`src/rtl/sbus_initiator_if.sv`:
```
// sbus_initiator_if: groups the command, response and peripheral-bus signals
// of the simple valid/ready bus initiator.
//   master : initiator view (drives cmd_ready, rsp_*, busy, valid/addr/wdata/wstrb)
//   slave  : environment view (command source, response sink, bus responder)
interface sbus_initiator_if #(
  parameter int unsigned DW    = 32,
  parameter int unsigned AW    = 32,
  parameter int unsigned LEN_W = 8
);
  // command channel
  logic             cmd_valid;
  logic             cmd_ready;
  logic             cmd_write;
  logic [AW-1:0]    cmd_addr;
  logic [DW-1:0]    cmd_wdata;
  logic [DW/8-1:0]  cmd_wstrb;
  logic [LEN_W-1:0] cmd_len;
  // response channel
  logic             rsp_valid;
  logic             rsp_ready;
  logic [DW-1:0]    rsp_rdata;
  logic             rsp_err;
  logic             rsp_last;
  logic             busy;
  // peripheral bus
  logic             valid;
  logic [AW-1:0]    addr;
  logic [DW-1:0]    wdata;
  logic [DW/8-1:0]  wstrb;
  logic             ready;
  logic [DW-1:0]    rdata;

  modport master (
    input  cmd_valid, cmd_write, cmd_addr, cmd_wdata, cmd_wstrb, cmd_len,
           rsp_ready, ready, rdata,
    output cmd_ready, rsp_valid, rsp_rdata, rsp_err, rsp_last, busy,
           valid, addr, wdata, wstrb
  );

  modport slave (
    output cmd_valid, cmd_write, cmd_addr, cmd_wdata, cmd_wstrb, cmd_len,
           rsp_ready, ready, rdata,
    input  cmd_ready, rsp_valid, rsp_rdata, rsp_err, rsp_last, busy,
           valid, addr, wdata, wstrb
  );
endinterface

```
`src/rtl/sbus_initiator.sv`:
```
// sbus_initiator: bus master for the simple valid/ready peripheral bus.
// Accepts single or burst read/write commands, runs one bus access per beat,
// waits for the responder's one-cycle ready pulse and returns each beat on
// the response channel. A per-beat timeout aborts the burst if no ready comes.
// Ports:
//   clk   : clock
//   reset : synchronous, active-high reset
//   bus   : sbus_initiator_if.master (command, response and bus signals)
module sbus_initiator #(
  parameter int unsigned DW        = 32,
  parameter int unsigned AW        = 32,
  parameter int unsigned LEN_W     = 8,
  parameter int unsigned ADDR_STEP = 4,
  parameter int unsigned TIMEOUT   = 255
) (
  input  logic               clk,
  input  logic               reset,
  sbus_initiator_if.master   bus
);

  localparam int unsigned TW = (TIMEOUT < 2) ? 1 : $clog2(TIMEOUT + 1);

  typedef enum logic [1:0] {
    S_IDLE,
    S_ACCESS,
    S_RESP
  } state_t;

  state_t           r_state;
  logic             r_valid;
  logic [AW-1:0]    r_addr;
  logic [DW-1:0]    r_wdata;
  logic [DW/8-1:0]  r_wstrb;
  logic [LEN_W-1:0] r_beats_left;
  logic [TW-1:0]    r_timer;
  logic             r_rsp_valid;
  logic [DW-1:0]    r_rsp_rdata;
  logic             r_rsp_err;
  logic             r_rsp_last;

  logic [TW-1:0]    w_timer_inc;
  logic             w_timeout;

  // The timer holds the number of ACCESS cycles already completed, so the
  // abort fires at the edge ending the TIMEOUT-th cycle with valid high.
  always_comb begin
    w_timer_inc = r_timer + TW'(1);
    w_timeout   = (TIMEOUT != 0) && (w_timer_inc == TW'(TIMEOUT));
  end

  always_ff @(posedge clk) begin
    if (reset) begin
      r_state      <= S_IDLE;
      r_valid      <= 1'b0;
      r_addr       <= '0;
      r_wdata      <= '0;
      r_wstrb      <= '0;
      r_beats_left <= '0;
      r_timer      <= '0;
      r_rsp_valid  <= 1'b0;
      r_rsp_rdata  <= '0;
      r_rsp_err    <= 1'b0;
      r_rsp_last   <= 1'b0;
    end else begin
      case (r_state)
        S_IDLE: begin
          if (bus.cmd_valid) begin
            r_addr       <= bus.cmd_addr;
            r_wdata      <= bus.cmd_wdata;
            r_wstrb      <= bus.cmd_write ? bus.cmd_wstrb : '0;
            r_beats_left <= bus.cmd_len;
            r_timer      <= '0;
            r_valid      <= 1'b1;
            r_state      <= S_ACCESS;
          end
        end
        S_ACCESS: begin
          // ready takes priority over a timeout expiring in the same cycle
          if (bus.ready) begin
            r_valid     <= 1'b0;
            r_rsp_valid <= 1'b1;
            r_rsp_rdata <= bus.rdata;
            r_rsp_err   <= 1'b0;
            r_rsp_last  <= (r_beats_left == '0);
            r_state     <= S_RESP;
          end else if (w_timeout) begin
            r_valid     <= 1'b0;
            r_rsp_valid <= 1'b1;
            r_rsp_rdata <= '0;
            r_rsp_err   <= 1'b1;
            r_rsp_last  <= 1'b1;
            r_state     <= S_RESP;
          end else begin
            r_timer <= w_timer_inc;
          end
        end
        S_RESP: begin
          if (bus.rsp_ready) begin
            r_rsp_valid <= 1'b0;
            if (r_rsp_last) begin
              r_state <= S_IDLE;
            end else begin
              r_beats_left <= r_beats_left - LEN_W'(1);
              r_addr       <= r_addr + AW'(ADDR_STEP);
              r_timer      <= '0;
              r_valid      <= 1'b1;
              r_state      <= S_ACCESS;
            end
          end
        end
        default: r_state <= S_IDLE;
      endcase
    end
  end

  assign bus.cmd_ready = (r_state == S_IDLE);
  assign bus.busy      = (r_state != S_IDLE);
  assign bus.valid     = r_valid;
  assign bus.addr      = r_addr;
  assign bus.wdata     = r_wdata;
  assign bus.wstrb     = r_wstrb;
  assign bus.rsp_valid = r_rsp_valid;
  assign bus.rsp_rdata = r_rsp_rdata;
  assign bus.rsp_err   = r_rsp_err;
  assign bus.rsp_last  = r_rsp_last;

endmodule

```
`src/flat_wrapper.sv`:
```
// flat-port wrapper written by rule: the top's interface ports become plain ports
module sbus_initiator_flat 
#(
  parameter int unsigned DW        = 32,
  parameter int unsigned AW        = 32,
  parameter int unsigned LEN_W     = 8,
  parameter int unsigned ADDR_STEP = 4,
  parameter int unsigned TIMEOUT   = 255
)
  (clk, reset, bus_cmd_valid, bus_cmd_write, bus_cmd_addr, bus_cmd_wdata, bus_cmd_wstrb, bus_cmd_len, bus_rsp_ready, bus_ready, bus_rdata, bus_cmd_ready, bus_rsp_valid, bus_rsp_rdata, bus_rsp_err, bus_rsp_last, bus_busy, bus_valid, bus_addr, bus_wdata, bus_wstrb);
  sbus_initiator_if #(.DW(DW), .AW(AW), .LEN_W(LEN_W)) bus_i ();
  input  logic clk;
  input  logic reset;
  input wire logic [$bits(bus_i.cmd_valid)-1:0] bus_cmd_valid;
  input wire logic [$bits(bus_i.cmd_write)-1:0] bus_cmd_write;
  input wire logic [$bits(bus_i.cmd_addr)-1:0] bus_cmd_addr;
  input wire logic [$bits(bus_i.cmd_wdata)-1:0] bus_cmd_wdata;
  input wire logic [$bits(bus_i.cmd_wstrb)-1:0] bus_cmd_wstrb;
  input wire logic [$bits(bus_i.cmd_len)-1:0] bus_cmd_len;
  input wire logic [$bits(bus_i.rsp_ready)-1:0] bus_rsp_ready;
  input wire logic [$bits(bus_i.ready)-1:0] bus_ready;
  input wire logic [$bits(bus_i.rdata)-1:0] bus_rdata;
  output wire logic [$bits(bus_i.cmd_ready)-1:0] bus_cmd_ready;
  output wire logic [$bits(bus_i.rsp_valid)-1:0] bus_rsp_valid;
  output wire logic [$bits(bus_i.rsp_rdata)-1:0] bus_rsp_rdata;
  output wire logic [$bits(bus_i.rsp_err)-1:0] bus_rsp_err;
  output wire logic [$bits(bus_i.rsp_last)-1:0] bus_rsp_last;
  output wire logic [$bits(bus_i.busy)-1:0] bus_busy;
  output wire logic [$bits(bus_i.valid)-1:0] bus_valid;
  output wire logic [$bits(bus_i.addr)-1:0] bus_addr;
  output wire logic [$bits(bus_i.wdata)-1:0] bus_wdata;
  output wire logic [$bits(bus_i.wstrb)-1:0] bus_wstrb;
  assign bus_i.cmd_valid = bus_cmd_valid;
  assign bus_i.cmd_write = bus_cmd_write;
  assign bus_i.cmd_addr = bus_cmd_addr;
  assign bus_i.cmd_wdata = bus_cmd_wdata;
  assign bus_i.cmd_wstrb = bus_cmd_wstrb;
  assign bus_i.cmd_len = bus_cmd_len;
  assign bus_i.rsp_ready = bus_rsp_ready;
  assign bus_i.ready = bus_ready;
  assign bus_i.rdata = bus_rdata;
  assign bus_cmd_ready = bus_i.cmd_ready;
  assign bus_rsp_valid = bus_i.rsp_valid;
  assign bus_rsp_rdata = bus_i.rsp_rdata;
  assign bus_rsp_err = bus_i.rsp_err;
  assign bus_rsp_last = bus_i.rsp_last;
  assign bus_busy = bus_i.busy;
  assign bus_valid = bus_i.valid;
  assign bus_addr = bus_i.addr;
  assign bus_wdata = bus_i.wdata;
  assign bus_wstrb = bus_i.wstrb;
  sbus_initiator #(.DW(DW), .AW(AW), .LEN_W(LEN_W), .ADDR_STEP(ADDR_STEP), .TIMEOUT(TIMEOUT)) u_core (.clk(clk), .reset(reset), .bus(bus_i));
endmodule
```
`config.mk`:
```
export PLATFORM = ihp-sg13g2
export DESIGN_NAME = sbus_initiator_flat
export DESIGN_NICKNAME = d
export VERILOG_FILES = /design/src/rtl/sbus_initiator_if.sv /design/src/rtl/sbus_initiator.sv /design/src/flat_wrapper.sv
export SDC_FILE = /design/constraint.sdc
export NUM_CORES = 1
export LEC_CHECK = 0
export ABC_CLOCK_PERIOD_IN_PS = 2900
export BUFFER_PORTS_ARGS = -buffer_cell sg13g2_buf_2
export CORE_ASPECT_RATIO = 0.75
export CORE_MARGIN = 20
export CORE_UTILIZATION = 30
export CTS_BUF_LIST = sg13g2_buf_2
export DETAILED_ROUTE_END_ITERATION = 8
export PLACE_DENSITY_LB_ADDON = 0.05
export SLEW_MARGIN = 20
export SYNTH_ARGS = -nofsm -noshare
export SYNTH_HDL_FRONTEND = slang
export SYNTH_SLANG_ARGS = --single-unit
```
`constraint.sdc`:
```
create_clock -name clk -period 2.9 [get_ports clk]
set_input_delay 0.725 -clock clk [delete_from_list [all_inputs] [get_ports clk]]
set_output_delay 0.725 -clock clk [all_outputs]
set_load 0.02 [all_outputs]
```
Word level (Yosys, flattened, before mapping)
Cells that the tools add are included.
- register bits: 122
- bits of input ports: 114
- output and inout bits: 106
- logic and storage cells: 72
- add/subtract/negate cells: 3
- equality and inequality tests: 9
- multiplexer cells: 35
- reductions and logical operators: 14
- operator list (cell ; count):
    $mux W32 ; 5
    $mux W8 ; 8
    $pmux W32 S2 ; 1
    $add A32 B3 Y32 const B ; 1
    $pmux W8 S3 ; 1
    $pmux W8 S2 ; 1
    $mux W1 ; 11
    $ne A2 B2 Y1 const B ; 5
    $add A8 B1 Y8 const B ; 1
    $eq A8 B8 Y1 const B ; 1
    $logic_not A8 Y1 ; 1
    $mux W2 ; 4
    $reduce_bool A2 Y1 ; 4
    $sub A8 B1 Y8 const B ; 1
    $pmux W2 S3 ; 1
    $reduce_and A3 Y1 ; 2
    $reduce_and A6 Y1 ; 1
    $reduce_and A5 Y1 ; 1
    $mux W4 ; 1
    $reduce_and A2 Y1 ; 2
    $reduce_and A4 Y1 ; 1
    $ne A3 B2 Y1 const B ; 1
    $pmux W1 S3 ; 1
    $reduce_bool A3 Y1 ; 1
    4 further kinds ; 4

Logic depth before layout (Yosys ltp)
Gate-level depths: netlist of run 1.
- word-level depth: 5
- mapped depth: 8
- depth with buffers taken out: 5

Least setup slack after synthesis of run 1
OpenSTA, ideal clock, no wires.
- path type: input to register
- start: input port bus_rsp_ready
- end: register u_core.r_addr[28], in the netlist u_core.bus.addr[28]
- setup time: 138 ps
- arrival time: 1410 ps
- data required time: 2762 ps
- setup slack: 1352 ps
- cell stages on the path: 6
- buffers on the path: 2
- path through: nand3b_1 a21oi_1 buf_2 buf_1 nand4_1 a221oi_1
- longest elaborated chain between the ends: 2
- ends and longest elaborated chain (what ; line ; source):
    start, declared ; flat_wrapper.sv:20 ; input wire logic [$bits(bus_i.rsp_ready)-1:0] bus_rsp_ready;
    $ne A2 B2 Y1 (no line) ; n/a ;
    $reduce_and A4 Y1 (no line) ; n/a ;
    end signal, assigned ; sbus_initiator.sv:68 ; r_addr <= bus.cmd_addr;
    end signal, assigned ; sbus_initiator.sv:104 ; r_addr <= r_addr + AW'(ADDR_STEP);
    end, declared ; sbus_initiator.sv:31 ; logic [AW-1:0] r_addr;
Every way passes these cells.
A chain may end at the register's enable or synchronous reset.

Final worst setup path of run 1
- start: register u_core.r_state[0]
- end: output port bus_busy
- longest elaborated chain between the ends: 1
- ends and longest elaborated chain (what ; line ; source):
    start, declared ; sbus_initiator.sv:29 ; state_t r_state;
    start signal, assigned ; sbus_initiator.sv:53 ; r_state <= S_IDLE;
    start signal, assigned ; sbus_initiator.sv:74 ; r_state <= S_ACCESS;
    start signal, assigned ; sbus_initiator.sv:85 ; r_state <= S_RESP;
    $reduce_bool A2 Y1 ; sbus_initiator.sv:117 ; assign bus.busy = (r_state != S_IDLE);
    end, declared ; flat_wrapper.sv:28 ; output wire logic [$bits(bus_i.busy)-1:0] bus_busy;
Every way passes these cells.

==> results of run 1 <==
final timing paths:
check	startpoint	cells past startpoint	to
worst max-delay path	u_core.r_state[0]	3	bus_busy
worst min register to register	u_core.bus.wdata[9]	2	u_core.bus.wdata[9]
worst min-delay path	u_core.bus.wdata[9]	2	u_core.bus.wdata[9]
worst max register to register	u_core.r_state[0]	9	u_core.bus.addr[3]
through the flow:
step,util [%],setup WS [ns],cell area [µm²]
2_1_floorplan,-,1.352,11940
3_3_place_gp,38.80,0.9836,13960
3_5_place_dp,38.80,0.9179,13960
4_1_cts,40.13,1.048,14430
5_1_grt,40.13,0.9611,14430
6_report,40.13,1.083,14430
worst max-delay path, cell delays in order, from the launching register on:
cell and delay (ns):
dfrbpq_1 0.26, nor2_1 0.24, inv_1 0.07, buf_2 0.11
layout make-up:
class	instances	share of cell area, %
inverters	15	0.5657
clock inverters	6	0.2263
repair buffers	286	17.18
clock buffers	49	3.080
tie cells	122	6.134
flip-flops and latches	122	41.41
multi-input cells	487	31.40
placed cells by master (no fill, tap or decap):
| master | n |
|---|---|
| a21o_1 | 10 |
| a21oi_1 | 62 |
| a221oi_1 | 15 |
| a22oi_1 | 47 |
| and2_1 | 11 |
| and3_1 | 4 |
| and4_1 | 9 |
| buf_1 | 63 |
| buf_2 | 272 |
| dfrbpq_1 | 122 |
| inv_1 | 21 |
| mux2_1 | 6 |
| nand2_1 | 106 |
| nand2b_1 | 8 |
| nand3_1 | 18 |
| nand3b_1 | 2 |
| nand4_1 | 12 |
| nor2_1 | 77 |
| nor2b_1 | 6 |
| nor3_1 | 20 |
| nor3_2 | 1 |
| nor4_1 | 9 |
| nor4_2 | 2 |
| o21ai_1 | 51 |
| or2_1 | 2 |
| or3_1 | 1 |
| or4_1 | 3 |
| tiehi | 122 |
| xnor2_1 | 3 |
| xor2_1 | 2 |
power groups by stage:
stage	Combinational [mW]	Clock (mW)	Sequential (mW)
finish	0.425	0.792	2.44
global route	0.475	0.905	2.44
CTS	0.431	0.820	2.44
detailed placement	0.430	0	2.48
global placement	0.430	0	2.48
floorplan	0.196	0	2.50
kinds of logic (layout without fill, tap and decap cells):
logic type | after synthesis | in the layout
AOI/OAI and AO/OA | 185 | 185
xor gates and xnor gates | 5 | 5
buffers and inverters | 73 | 356
muxes | 6 | 6
DFF | 122 | 122
and+or+nand+nor | 291 | 291
other | 1 | 122
per-layer routing:
layer	up-vias	wire length [µm]
Metal1	3174	-
Metal5	-	0
Metal3	56	13090
Metal2	2619	15940
Metal4	0	183
sequential cells by signal, summed over array words and instances, names as in the netlist, 2 cells and up:
name / flops
u_core.bus.addr: 32
u_core.bus.rsp_rdata: 32
u_core.bus.wdata: 32
u_core.bus.wstrb: 4
u_core.r_beats_left: 8
u_core.r_state: 2
u_core.r_timer: 8
==> impl_metrics.py, run 1 <==
metrics = {
    "pwr": {
        "clkPwrFrac_pct": 21.7,
        "internal_power_mw": 2.890,
        "power_density_mw_per_mm2": 253.4,
        "switching_share_pct": 20.93,
        "power_frac_comb_pct": 11.6,
        "seqPwrFrac_pct": 66.7,
        "power_switching_uw": 765.6,
        "vdd_drop_max_mv": 6.946,
        "finalPower_mw": 3.657,
        "p_leak_nw": 1379,
    },
    "grt": {
        "grt_usage_pct": 7.026,
        "gr-usage-metal3_pct": 11.72,
        "grt_use_metal2_pct": 16.96,
        "top_usage_layer": "Metal2",
        "grt_pass1_vias": 6292,
        "overflow": 0,
        "grt_max_degree": 17,
        "antenna_found_initial": 0,
        "grt_pass1_wl_um": 43470,
        "use_metal4_pct": 0,
    },
    "route": {
        "drt_iter0_drc": 210,
        "dr.pass1.iters": 4,
        "routed_wl_um": 29210,
        "dr_total_vias": 5849,
        "wl_per_cell_um": 26.87,
        "ant_nets": 0,
        "drc": 0,
        "routed_via_density": 5.381,
    },
    "setup_path": {
        "critPathMaxFanout": 8,
        "critPathLaunchType": "register",
        "r2r_setup_slack_ns": 1.19,
        "path_class": "register to primary output",
        "endpoint_kind": "primary output",
        "worst_ep_required_time_ns": 2.17,
        "cp.arrival_ns": 1.09,
    },
    "logic_synthesis": {
        "netlist_area_mm2": 0.01106,
        "ys_top_cells_by_area": "dfrbpq_1 (54%), nand2_1 (7.0%), a21oi_1 (5.1%)",
        "syn_avg_cell_area_um2": 16.19,
        "ys_warn_count": 1,
        "synth-simple-area-share_pct": 22.34,
        "synth_comb_area_leader": "simple AND/OR/NAND/NOR gates",
        "synthTopCellsByCount": "dfrbpq_1 (122), nand2_1 (106), nor2_1 (77), a21oi_1 (62), o21ai_1 (51)",
        "synthCells": 683,
        "synth-xor-area-share_pct": 0.6565,
        "yosys.area.top_type_share_pct": 54.06,
        "synth_top_flop_cell": "dfrbpq_1",
        "synth_top_area_cell": "dfrbpq_1",
        "synth_mux_area_share_pct": 0.9847,
        "ys_seq_area_share_pct": 54.06,
        "synth_compound_area_share_pct": 17.00,
        "synth.distinct_cells": 31,
        "ys_ff_latch": 122,
        "synth_most_common_cell": "dfrbpq_1",
    },
    "place": {
        "gp_congestion": 0.5489,
        "place_hpwl_um": 23260,
        "port_buffers": 219,
        "dp.cells": 1032,
    },
    "sta": {
        "fin_skew_ns": 0.01864,
        "finalCriticalPeriod_ns": 1.817,
        "finalHoldViolations": 0,
        "max_freq_ghz": 0.5503,
        "holdWs_ns": 0.3002,
        "drv_fanout": 1,
        "fin_crit_sh_pct": 62.67,
        "grt_setup_unrepaired": "no",
        "worst_pin_slew_ns": 0.3703,
        "setup_tns_ns": 0,
        "setup_viol": 0,
        "finalMaxSlewViolations": 0,
        "relSlewSlack_pct": 85.23,
    },
    "job": {
        "drv_cap": 0,
    },
    "floorplan": {
        "pin_count": 220,
        "die-area_mm2": 0.05397,
        "tap_cells": 0,
        "start_util_pct": 30.74,
        "rows": 43,
        "die_w_um": 261.7,
        "core_area_mm2": 0.03597,
        "die_h_um": 206.3,
    },
    "cts": {
        "clock_latency_ns": 0.43,
        "cts_max_level": 5,
        "cts_resized": 0,
        "clkSinkCount": 122,
        "cts_setup_buffers": 0,
        "clock-root-buffer": "buf_2",
        "cts_buffer_depth": 3,
        "hold_buffers": 0,
        "clkTransAtPathRegs_ns": 0.05,
        "cts_tree": "built",
        "cts_buffers": 49,
    },
    "layout": {
        "multi_input_area_mm2": 0.004532,
        "num_antenna_cells": 0,
        "area_growth_syn_to_layout_pct": 30.54,
        "fillCellCount": 2382,
        "layout-drive-gt1-share_pct": 25.30,
        "fin_cells": 1087,
        "regArea_mm2": 0.005977,
        "nets": 1197,
    },
    "outcome": {
        "violations": "max-fanout violations",
        "status": "finished with violations",
    },
    "worst_hold_path": {
        "hold_path_class": "register to register",
    },
}
No activity file was read; power rests on OpenSTA's default activity.
==> run 2: changes to the inputs <==
--- a/config.mk
+++ b/config.mk
@@ -5,7 +5,8 @@
 export SDC_FILE = /design/constraint.sdc
 export NUM_CORES = 1
 export LEC_CHECK = 0
-export ABC_CLOCK_PERIOD_IN_PS = 2900
+export ABC_AREA = 1
+export ABC_CLOCK_PERIOD_IN_PS = 1900
 export BUFFER_PORTS_ARGS = -buffer_cell sg13g2_buf_2
 export CORE_ASPECT_RATIO = 0.75
 export CORE_MARGIN = 20
==> constraint.sdc (replaced) <==
create_clock -name clk -period 1.9 [get_ports clk]
set_input_delay 0.475 -clock clk [delete_from_list [all_inputs] [get_ports clk]]
set_output_delay 0.475 -clock clk [all_outputs]
set_load 0.02 [all_outputs]
==> impl_metrics.py, run 2 <==
metrics = {
    "logic_synthesis": {
        "synth_most_common_cell": "dfrbpq_1",
        "netlist_area_mm2": 0.01065,
        "syn_avg_cell_area_um2": 16.09,
        "synthCells": 662,
        "synthTopCellsByCount": "dfrbpq_1 (122), a21oi_1 (92), inv_1 (81), o21ai_1 (79), nand2_1 (58)",
        "yosys.area.top_type_share_pct": 56.12,
        "ys_top_cells_by_area": "dfrbpq_1 (56%), a21oi_1 (7.8%), o21ai_1 (6.7%)",
        "ys_warn_count": 1,
        "synth.distinct_cells": 28,
        "ys_ff_latch": 122,
        "ys_seq_area_share_pct": 56.12,
        "synth_top_flop_cell": "dfrbpq_1",
        "synth_top_area_cell": "dfrbpq_1",
    },
    "layout": {
        "regArea_mm2": 0.005984,
        "design_area_mm2": 0.01449,
        "layout-drive-gt1-share_pct": 26.58,
        "num_antenna_cells": 0,
        "final_common_cell": "buf_2",
        "fin_util_pct": 42.06,
        "fillCellCount": 2252,
        "mostFrequentLayoutCells": "buf_2 (278), tiehi (122), dfrbpq_1 (118)",
        "area_growth_syn_to_layout_pct": 36.03,
        "multi_input_area_mm2": 0.003883,
        "fin_cells": 1121,
        "nets": 1230,
    },
    "route": {
        "drt_iter0_drc": 209,
        "drc": 0,
        "dr_total_vias": 5558,
        "routed_via_density": 4.958,
        "dr.pass1.iters": 4,
        "wl_per_cell_um": 24.42,
        "ant_nets": 0,
        "routed_wl_um": 27380,
    },
    "outcome": {
        "violations": "max-fanout violations, negative setup slack",
        "status": "finished with violations",
    },
    "floorplan": {
        "tap_cells": 0,
        "pin_count": 220,
        "die_w_um": 257.6,
        "rows": 42,
        "core_area_mm2": 0.03444,
        "die_h_um": 203.2,
        "die-area_mm2": 0.05233,
        "start_util_pct": 30.92,
    },
    "setup_path": {
        "critPathMaxFanout": 4,
        "endpoint_kind": "register",
        "worst_ep_required_time_ns": 2.19,
        "rr_worst_depth": 20,
        "cp.arrival_ns": 2.51,
        "path_class": "register to register",
        "critPathLaunchType": "register",
    },
    "sta": {
        "holdWs_ns": 0.2293,
        "finalHoldViolations": 0,
        "worst_pin_slew_ns": 0.3566,
        "grt_setup_unrepaired": "yes",
        "max_freq_ghz": 0.4495,
        "fin_crit_sh_pct": 117.1,
        "fin_skew_ns": 0.02164,
        "finalWorstSetupSlack_ns": -0.3246,
        "finalCriticalPeriod_ns": 2.225,
        "setup_viol": 7,
        "setup_tns_ns": -1.373,
        "drv_fanout": 1,
        "relSlewSlack_pct": 85.78,
        "finalMaxSlewViolations": 0,
    },
    "cts": {
        "clock_latency_ns": 0.41,
        "clkSinkCount": 122,
        "clkTransAtPathRegs_ns": 0.06,
        "cts_tree": "built",
        "clock-root-buffer": "buf_2",
        "cts_max_level": 5,
        "cts_buffers": 49,
        "cts_buffer_depth": 3,
    },
    "pwr": {
        "finalPower_mw": 6.046,
        "p_leak_nw": 1289,
        "vdd_drop_max_mv": 7.044,
        "power_density_mw_per_mm2": 417.3,
    },
    "grt": {
        "grt_pass1_vias": 6167,
        "grt_usage_pct": 6.859,
        "antenna_found_initial": 0,
        "grt_use_metal2_pct": 15.28,
        "grt_pass1_wl_um": 41070,
        "gr-usage-metal3_pct": 12.39,
        "overflow": 0,
        "top_usage_layer": "Metal2",
        "grt_max_degree": 17,
        "use_metal4_pct": 0,
    },
    "place": {
        "port_buffers": 219,
        "pre_cts_ws_ns": -0.3194,
        "place_hpwl_um": 22040,
        "postPlaceCellArea_mm2": 0.01391,
        "dp.cells": 1057,
        "gp_congestion": 0.5686,
    },
    "worst_hold_path": {
        "hold_depth": 3,
        "hold_path_class": "input pin to register",
    },
    "job": {
        "drv_cap": 0,
    },
}
[run 2: cell count changes after synthesis, sizes merged, moves of 10 or more]
| cell | before | now |
|---|---|---|
| inv | 15 | 82 |
| a22oi | 47 | 32 |
| a21oi | 62 | 94 |
| buf | 58 | 44 |
| a21o | 10 | 20 |
| and2 | 11 | 0 |
| o21ai | 51 | 79 |
| nor4 | 11 | 1 |
| nor2 | 77 | 56 |
| nand2 | 106 | 60 |
[run 2: cells by family after synthesis]
group	after synthesis	synth area share [%]
AO/OA/AOI/OAI	234	21.71
AND/OR/NAND/NOR	165	12.69
buffers and inverters	126	7.497
flip-flops	122	56.12
XOR/XNOR	14	1.908
other	1	0.06815
[run 2: final cells by class]
| type | instances | share of cell area, % |
|---|---|---|
| Clock inverter | 6 | 0.2254 |
| Timing Repair Buffer | 326 | 19.30 |
| Sequential cell | 122 | 41.30 |
| Clock buffer | 50 | 3.131 |
| Inverter | 82 | 3.131 |
| Tie cell | 122 | 6.111 |
| Multi-Input combinational cell | 413 | 26.80 |
[run 2: worst paths after layout]
check	startpoint	end	slack (ns)
worst min-delay path	bus_cmd_wdata[16]	u_core.bus.wdata[16]	0.23
worst max register to register	u_core.bus.addr[3]	u_core.bus.addr[31]	-0.32
worst max-delay path	u_core.bus.addr[3]	u_core.bus.addr[31]	-0.32
worst min register to register	u_core.r_timer[7]	u_core.r_timer[7]	0.29
[run 2: critical path: stages, from the launching register on]
cell and delay (ns):
dfrbpq_2 0.20, nand2_2 0.06, nor3_2 0.08, nand4_1 0.10
buf_2 0.11, nor3_2 0.09, nand4_1 0.16, nor3_2 0.11
nand4_1 0.15, nor3_2 0.11, nand4_1 0.11, buf_2 0.11
nor3_2 0.08, nand3_1 0.10, buf_1 0.10, nor3_2 0.13
nand2_1 0.08, nand2_1 0.04, nand3_1 0.09, nand2_2 0.05
a21oi_2 0.04
[run 2: report_power, final]
part	switching, mW	total (mW)	internal (mW)
registers	0.104	3.87	3.76
logic	0.597	0.978	0.381
clock network	0.675	1.20	0.525
[run 2: timing repair]
action / 4_1_cts / 5_1_grt
pin swaps: 2 / 4
setup buffers: 14 / 5
hold buffers: 0 / 0
gates resized for setup: 2 / 6
endpoints found under the setup margin: 8 / 14
[run 2: routing by layer]
| metal | vias to the layer above | routed length [µm] |
|---|---|---|
| Metal5 | - | 0 |
| Metal4 | 0 | 99 |
| Metal3 | 27 | 13250 |
| Metal2 | 2420 | 14030 |
| Metal1 | 3111 | - |
==> run 3: changes to the inputs <==
--- a/config.mk
+++ b/config.mk
@@ -9,7 +9,7 @@
 export ABC_CLOCK_PERIOD_IN_PS = 1900
 export BUFFER_PORTS_ARGS = -buffer_cell sg13g2_buf_2
 export CORE_ASPECT_RATIO = 0.75
-export CORE_MARGIN = 20
+export CORE_MARGIN = 17
 export CORE_UTILIZATION = 30
 export CTS_BUF_LIST = sg13g2_buf_2
 export DETAILED_ROUTE_END_ITERATION = 8
==> impl_metrics.py, run 3 (synthesized netlist as in run 2, its figures left out) <==
metrics = {
    "sta": {
        "relSlewSlack_pct": 84.01,
        "finalCriticalPeriod_ns": 2.190,
        "fin_skew_ns": 0.01206,
        "worst_pin_slew_ns": 0.4008,
        "finalWorstSetupSlack_ns": -0.2900,
        "fin_crit_sh_pct": 115.3,
        "setup_viol": 8,
        "max_freq_ghz": 0.4566,
        "finalHoldViolations": 0,
        "finalMaxSlewViolations": 0,
        "drv_fanout": 1,
        "grt_setup_unrepaired": "yes",
    },
    "setup_path": {
        "worst_setup_path_endpoint": "u_core.bus.addr[29]",
        "startpoint": "u_core.bus.addr[3]",
        "r2r_start": "u_core.bus.addr[3]",
        "critPathLaunchType": "register",
        "cp.depth": 18,
        "critPathMaxFanout": 3,
        "slowest_stage": "dfrbpq_2",
        "cp.arrival_ns": 2.47,
        "endpoint_kind": "register",
        "crit_top_cell": "nor3_2",
        "cpPeakStageDelay_ns": 0.20,
        "worst_ep_required_time_ns": 2.18,
        "r2r_setup_slack_ns": -0.29,
        "critPathTopFamily": "simple AND/OR/NAND/NOR gates",
        "path_buf_inv": 3,
        "path_class": "register to register",
        "rr_worst_depth": 18,
        "r2r-end": "u_core.bus.addr[29]",
        "crit_chain": "nand2_2, nor3_2, nand4_1, buf_2, nor3_2, nand4_1, nor3_2, nand4_1, nor3_2, nand4_1, buf_2, nor3_2, nand3_1, buf_1, o21ai_1, nand2b_1, a21o_1, a21oi_1",
    },
    "place": {
        "gp_congestion": 0.5779,
        "pre_cts_ws_ns": -0.3386,
        "place_hpwl_um": 21380,
        "port_buffers": 219,
        "postPlaceCellArea_mm2": 0.01387,
    },
    "cts": {
        "clkTransAtPathRegs_ns": 0.05,
        "cts_max_level": 5,
        "clkSinkCount": 122,
        "clock-root-buffer": "buf_2",
        "cts_buffer_depth": 3,
        "cts_buffers": 49,
        "hold_buffers": 0,
        "cts_tree": "built",
        "clock_latency_ns": 0.41,
    },
    "grt": {
        "grt_max_degree": 17,
        "antenna_found_initial": 0,
        "overflow": 0,
        "grt_pass1_vias": 6154,
        "grt_usage_pct": 7.130,
        "grt_pass1_wl_um": 40950,
    },
    "layout": {
        "layout-drive-gt1-share_pct": 26.67,
        "final_common_cell": "buf_2",
        "fillCellCount": 2292,
        "area_growth_syn_to_layout_pct": 36.34,
        "num_antenna_cells": 0,
        "design_area_mm2": 0.01452,
        "mostFrequentLayoutCells": "buf_2 (280), tiehi (122), dfrbpq_1 (118)",
        "nets": 1234,
    },
    "floorplan": {
        "core_area_mm2": 0.03444,
        "die_h_um": 197.2,
        "pin_count": 220,
        "start_util_pct": 30.92,
        "die-area_mm2": 0.04960,
        "die_w_um": 251.6,
        "tap_cells": 0,
        "rows": 42,
    },
    "job": {
        "drv_cap": 0,
    },
    "pwr": {
        "power_density_mw_per_mm2": 415.2,
        "vdd_drop_max_mv": 3.423,
        "p_leak_nw": 1280,
    },
    "route": {
        "dr_total_vias": 5582,
        "dr.pass1.iters": 4,
        "wl_metal3_um": 12600,
        "routed_wl_um": 26680,
        "metal2Wirelength_um": 13980,
        "wl_metal4_um": 104,
        "routed_via_density": 4.962,
        "ant_nets": 0,
        "drc": 0,
        "wl_per_cell_um": 23.72,
        "drt_iter0_drc": 164,
    },
    "worst_hold_path": {
        "hold_depth": 3,
        "hold_path_class": "input pin to register",
    },
    "outcome": {
        "violations": "max-fanout violations, negative setup slack",
        "status": "finished with violations",
    },
}
==> run 3: changes by cell type in the layout (fill, tap and decap cells not counted), sizes merged <==
cell / before / now
buf: 376 / 380
==> run 3: repair_timing <==
item | in CTS | in global routing
setup buffers | 27 | 4
resized for setup | 3 | 4
pin swaps | 2 | 3
cloned | 0 | 0
setup endpoints to repair | 9 | 13
==> run 3: final cells by class <==
cell class / count / area, µm² / share of cell area, %
Clock inverter: 6 / 32.66 / 0.2249
Tie cell: 122 / 885.4 / 6.098
Inverter: 82 / 453.6 / 3.124
Clock buffer: 50 / 453.6 / 3.124
Timing Repair Buffer: 330 / 2829 / 19.48
Multi-Input combinational cell: 413 / 3883 / 26.74
Sequential cell: 122 / 5984 / 41.21
==> run 3: worst min path at each step <==
stage | from | to | slack, ns
6_report | bus_cmd_wdata[25] | u_core.bus.wdata[25] | 0.22
5_1_grt | bus_cmd_wdata[7] | u_core.bus.wdata[7] | 0.14
4_1_cts | bus_cmd_wdata[25] | u_core.bus.wdata[25] | 0.18
3_5_place_dp | u_core.r_timer[7] | u_core.r_timer[7] | 0.29
3_3_place_gp | u_core.r_timer[7] | u_core.r_timer[7] | 0.28
2_1_floorplan | u_core.r_timer[7] | u_core.r_timer[7] | 0.26
==> run 3: worst reg2reg max path: cells and delay by family, from the launching register on <==
kind | cells | stage delay [ns]
simple gates | 12 | 1.27
buf+inv | 3 | 0.35
flops | 1 | 0.20
compound gates | 3 | 0.27
==> run 3: where the power goes <==
part	total, mW	switching (mW)	internal, mW
clock network	1.18	0.654	0.524
registers	3.87	0.106	3.76
logic	0.979	0.594	0.386
==> run 3: through the flow <==
stage,TNS [ns],hold slack (ns),power (mW),cells,util (%)
after CTS,-2.107,0.1791,6.105,1133,42.29
after detailed placement,-1.735,0.2860,4.898,1050,40.28
after floorplan,-3.947,0.2644,4.450,783,-
after global placement,-1.320,0.2792,4.902,1050,40.28
after global routing,-3.676,0.1376,6.352,1125,42.16
final,-1.387,0.2195,6.029,1125,42.16
==> run 3: layer usage <==
layer / track usage, % / vias up / share of wire (%)
Metal1: - / 3116 / -
Metal2: 16.12 / 2442 / 52
Metal3: 12.68 / 24 / 47
Metal4: 0 / 0 / 0.39
Metal5: 0 / - / 0
